### src/rtl/dcache_ctrl.sv
// Direct-mapped, write-back, write-allocate data cache controller: 16 lines x 128-bit blocks.
// Hits complete in the request cycle; misses stall through an optional writeback and a block fill.
module dcache_ctrl (
   input  logic         clk_i,
   input  logic         rst_i,
   input  logic [31:0]  p1_addr_i,
   input  logic [31:0]  p1_data_i,
   input  logic         p1_MemRead_i,
   input  logic         p1_MemWrite_i,
   output logic [31:0]  p1_data_o,
   output logic         p1_stall_o,
   output logic [31:0]  mem_addr_o,
   output logic [127:0] mem_data_o,
   output logic         mem_enable_o,
   output logic         mem_write_o,
   input  logic [127:0] mem_data_i,
   input  logic         mem_ack_i
);

   typedef enum logic [1:0] {
      IDLE      = 2'd0,
      WRITEBACK = 2'd1,
      ALLOCATE  = 2'd2
   } state_t;

   state_t state, state_next;

   logic [15:0]  valid;
   logic [15:0]  dirty;
   logic [23:0]  tag_mem  [16];
   logic [127:0] data_mem [16];

   logic [23:0] req_tag;
   logic [3:0]  idx;
   logic [1:0]  word_sel;
   logic        req;
   logic        hit;
   logic        store_hit;
   logic        fill;
   logic        addr_unused;

   assign req_tag     = p1_addr_i[31:8];
   assign idx         = p1_addr_i[7:4];
   assign word_sel    = p1_addr_i[3:2];
   assign addr_unused = ^p1_addr_i[1:0];

   // A request with both strobes high behaves as a store.
   assign req       = p1_MemRead_i | p1_MemWrite_i;
   assign hit       = valid[idx] && (tag_mem[idx] == req_tag);
   assign store_hit = (state == IDLE) && p1_MemWrite_i && hit;
   assign fill      = (state == ALLOCATE) && mem_ack_i;

   always_comb begin
      state_next   = state;
      p1_stall_o   = 1'b0;
      p1_data_o    = '0;
      mem_enable_o = 1'b0;
      mem_write_o  = 1'b0;
      mem_addr_o   = {req_tag, idx, 4'b0000};
      mem_data_o   = data_mem[idx];
      case (state)
         IDLE: begin
            if (req) begin
               if (hit) begin
                  if (!p1_MemWrite_i) begin
                     p1_data_o = data_mem[idx][{word_sel, 5'b00000} +: 32];
                  end
               end else begin
                  p1_stall_o = 1'b1;
                  state_next = (valid[idx] && dirty[idx]) ? WRITEBACK : ALLOCATE;
               end
            end
         end
         WRITEBACK: begin
            p1_stall_o   = 1'b1;
            mem_enable_o = 1'b1;
            mem_write_o  = 1'b1;
            mem_addr_o   = {tag_mem[idx], idx, 4'b0000};
            if (mem_ack_i) begin
               state_next = ALLOCATE;
            end
         end
         ALLOCATE: begin
            p1_stall_o   = 1'b1;
            mem_enable_o = 1'b1;
            if (mem_ack_i) begin
               state_next = IDLE;
            end
         end
         default: state_next = IDLE;
      endcase
      // Reset must silence the pipeline and memory handshakes without waiting for a clock.
      if (rst_i) begin
         p1_stall_o   = 1'b0;
         p1_data_o    = '0;
         mem_enable_o = 1'b0;
         mem_write_o  = 1'b0;
      end
   end

   always_ff @(posedge clk_i or posedge rst_i) begin
      if (rst_i) begin
         state <= IDLE;
         valid <= '0;
         dirty <= '0;
      end else begin
         state <= state_next;
         if (fill) begin
            valid[idx] <= 1'b1;
            dirty[idx] <= 1'b0;
         end else if (store_hit) begin
            dirty[idx] <= 1'b1;
         end
      end
   end

   // Tags and data need no reset: valid bits gate every use of them.
   always_ff @(posedge clk_i) begin
      if (fill) begin
         tag_mem[idx]  <= req_tag;
         data_mem[idx] <= mem_data_i;
      end else if (store_hit) begin
         data_mem[idx][{word_sel, 5'b00000} +: 32] <= p1_data_i;
      end
   end

endmodule

### config.mk
export PLATFORM = asap7
export DESIGN_NAME = dcache_ctrl
export DESIGN_NICKNAME = d
export VERILOG_FILES = /design/src/rtl/dcache_ctrl.sv
export SDC_FILE = /design/constraint.sdc
export NUM_CORES = 2
export LEC_CHECK = 0
export BUFFER_PORTS_ARGS = -buffer_cell BUFx2_ASAP7_75t_R
export CELL_PAD_IN_SITES_DETAIL_PLACEMENT = 1
export CELL_PAD_IN_SITES_GLOBAL_PLACEMENT = 2
export CORE_UTILIZATION = 42
export CORNER = TC
export CTS_BUF_LIST = BUFx4_ASAP7_75t_R
export CTS_CLUSTER_DIAMETER = 50
export DETAILED_ROUTE_END_ITERATION = 7
export GPL_TIMING_DRIVEN = 0
export MAX_ROUTING_LAYER = M5
export PLACE_DENSITY_LB_ADDON = 0.2
export SYNTH_ARGS = -nofsm -noshare
export SYNTH_HDL_FRONTEND = slang
export SYNTH_SLANG_ARGS = --single-unit
### constraint.sdc
# times in ps, capacitances in fF
create_clock -name clk_i -period 610 [get_ports clk_i]
set_input_delay 61 -clock clk_i [delete_from_list [all_inputs] [get_ports clk_i]]
set_output_delay 61 -clock clk_i [all_outputs]
set_load 2 [all_outputs]
==> results.yml <==
global_routing:
  grt_max_degree: 21
  grt_overflow: 0
  track_usage_pct: 40.80
  grt_pass1_vias: 187400
  grt_pass1_wl_um: 190000
timing:
  tightest_slew_ps: 286.4
  setup_tns_ps: -8591
  min_period_over_period_pct: 129.5
  maxSlewHeadroom_pct: 10.50
  finClkSkew_ps: 29.21
  rsz0062_at_grt: "yes"
  slew_viol_final: 0
  finalWorstSetupSlack_ps: -179.7
  holdWs_ps: 9.073
  period_needed_ps: 789.7
  finalSetupViolations: 290
  finalHoldViolCount: 0
  fmax_mhz: 1266
cts:
  clock-sinks: 2466
  cts_tree: "done"
  cts-root-buf: "BUFx4"
  clk_latency_ps: 207
  htreeDepth: 5
  cts_buffers: 462
  clk_pin_slew_ps: 20
  cts_buffer_depth: 4
yosys:
  syn_area_mm2: 0.002249
  synth_cells: 19070
  avgSynthCellArea_um2: 0.1179
  ys_types: 41
  synth-async-reset-ratio_pct: 1.379
  synth_seq_area_share_pct: 32.10
  synth-seq-cells: 2466
  ys_warn_count: 1
  synth_ff_type: "DFFHQNx1"
routing:
  drc: 0
  antenna_left: 0
  via_per_inst: 11.84
  wl_per_cell_um: 7.142
  totalWireLength_um: 157400
  num_vias: 260900
  dr.pass1.iters: 8
  drt-initial-drc-count: 9112
floorplanning:
  io_pins: 392
  start_util_pct: 42.20
  die_w_um: 75.18
  fp.dieH_um: 75.18
  core_mm2: 0.005330
  die-area_mm2: 0.005652
  rows: 270
run:
  maxCapViolations: 0
setup_path:
  worst_setup_path_end_kind: "output port"
  reg2reg_slack_ps: -18
  crit_type: "flop to output port"
  crit_fanout: 4
  worstPathRequired_ps: 549
  cp.arrival_ps: 729
  setup.worst_path.start_class: "flop"
layout:
  final_core_util_pct: 46.24
  mostFrequentLayoutCell: "BUFx2"
  drive_gt1_share_pct: 33.72
  final_cells: 22040
  area_growth_pct: 9.576
  nets: 21110
  final_cell_area_mm2: 0.002465
  layout_common_cells: "3096 x BUFx2, 2500 x OR3x1, 2432 x DFFHQNx1"
  n_antenna_cell: 0
power:
  seqPwrFrac_pct: 37.8
  switching_share_pct: 36.89
  vdd_ir_drop_max_mv: 2.175
  combPwrFrac_pct: 36.6
  p_switching_uw: 5894
  p_leak_uw: 2.393
  p_per_area_mw_per_mm2: 6483
  internal_power_uw: 10080
  clkPwrFrac_pct: 25.6
placement:
  dp_cells: 20260
  placed_cell_area_mm2: 0.002300
  io_buffers: 341
  dpl.hpwl_um: 121600
  gp_congestion: 1.002
run_status:
  status: "finished with violations"
  violations: "setup timing"
worst_hold_path:
  hold_class: "input port to flop"
==> sequential cells by signal (all words and copies together) (netlist names) <==
name and count:
valid 16, state 2, data_mem 2048, dirty 16
tag_mem 384
==> worst paths after layout <==
| path | start | endpoint | depth (start not counted) |
|---|---|---|---|
| setup / recovery | tag_mem[7][22]$_DFFE_PP_ | p1_data_o[17] | 13 |
| hold / removal | mem_data_i[69] | data_mem[6][69]$_DFFE_PP_ | 6 |
| setup reg to reg | tag_mem[7][22]$_DFFE_PP_ | data_mem[2][29]$_DFFE_PP_ | 17 |
| hold reg to reg | valid[12]$_DFFE_PP0P_ | valid[12]$_DFFE_PP0P_ | 1 |
| max in group asynchronous | rst_i | dirty[9]$_DFFE_PP0P_ | 11 |
| min in group asynchronous | rst_i | dirty[14]$_DFFE_PP0P_ | 10 |
==> cell type report <==
cell class,instances,area (µm²)
fillers,36940,2865
inverters,1779,77.89
well taps,812,23.68
clock buffers,658,67.16
repair buffers,1343,101.8
clock inverters,115,7.334
multi-input cells,12650,1288
tie cells,38,1.662
plain buffers,2178,175.2
flip-flops and latches,2466,722.1
==> power by group through the flow <==
stage / clock network (µW) / logic [µW] / registers (µW)
after CTS: 3920 / 5470 / 6040
after global placement: 0 / 5230 / 6210
after detailed placement: 0 / 5260 / 6220
after global routing: 4120 / 5730 / 6060
after floorplan: 0 / 3900 / 6180
final: 4100 / 5850 / 6040
==> logic make-up after synthesis <==
| group | count (synthesis) | synth area share, % |
|---|---|---|
| buffers and inverters | 3957 | 10.67 |
| flip-flops | 2466 | 32.10 |
| XOR/XNOR | 17 | 0.1212 |
| AO/OA/AOI/OAI | 5954 | 31.03 |
| AND/OR/NAND/NOR | 6676 | 26.07 |
| other | 2 | 0.003889 |
==> synthesized netlist by cell type, drive strengths merged (2+ instances only) <==
master / instances / area [µm²]
OAI22: 8 / 1.166
AO22: 705 / 92.51
OR2: 257 / 22.48
DFFASRHQN: 34 / 12.89
OA21: 545 / 55.62
NAND3: 8 / 1.283
NAND2: 1318 / 115.3
INV: 1779 / 77.83
OR3: 2503 / 219.0
AOI21: 31 / 3.616
OA211: 1772 / 206.7
XNOR2: 17 / 2.726
DFFHQN: 2432 / 709.2
OR4: 37 / 3.776
OR5: 7 / 0.8165
OAI21: 87 / 10.15
NOR3: 6 / 0.9623
OA33: 3 / 0.4374
AND5: 15 / 1.750
AOI221: 2 / 0.4082
AND2: 228 / 19.95
BUF: 2178 / 162.2
AOI211: 14 / 2.449
OA31: 2 / 0.4374
AND3: 869 / 76.02
AO221: 4 / 0.5832
AO21: 1040 / 90.98
NOR2: 1413 / 123.6
AOI22: 1022 / 149.0
AO32: 716 / 83.51
AND4: 15 / 1.531
==> routing by layer <==
metal	GRT usage, %	up-vias	wire [µm]
M2	61.69	142600	43600
M5	13.00	0	12160
M1	-	71710	-
M6	-	0	0
M3	56.15	39520	64500
M4	25.21	7095	37130
M7	-	-	0
==> metrics by stage <==
step                      total power, µW  worst slack [ps]
final                               15980            -179.7
after global routing                15910            -189.7
after CTS                           15430            -194.6
after detailed placement            11480            -320.7
after global placement              11450            -321.4
after floorplan                     10080             56.68
==> critical path: stages, from the launching register on <==
cell      delay [ps]
DFFHQNx1          61
NAND2x1           20
OA21x2            25
AO21x1            27
AOI221x1          37
AO221x1           45
OR5x1             46
OR4x2             57
OR4x2             60
NOR2x2            18
BUFx12f           20
BUFx12f           30
OA21x2            37
BUFx6f            26
==> what timing repair did <==
action | 4_1_cts | 5_1_grt
endpoints found under the setup margin | 1184 | 1476
cloned | 2 | 3
hold buffers | 938 | 0
setup buffers | 30 | 28
pin swaps | 10 | 11
gates resized for setup | 335 | 261
endpoints found under the hold margin | 2072 | 0
Power figures use the tool's default switching activity.
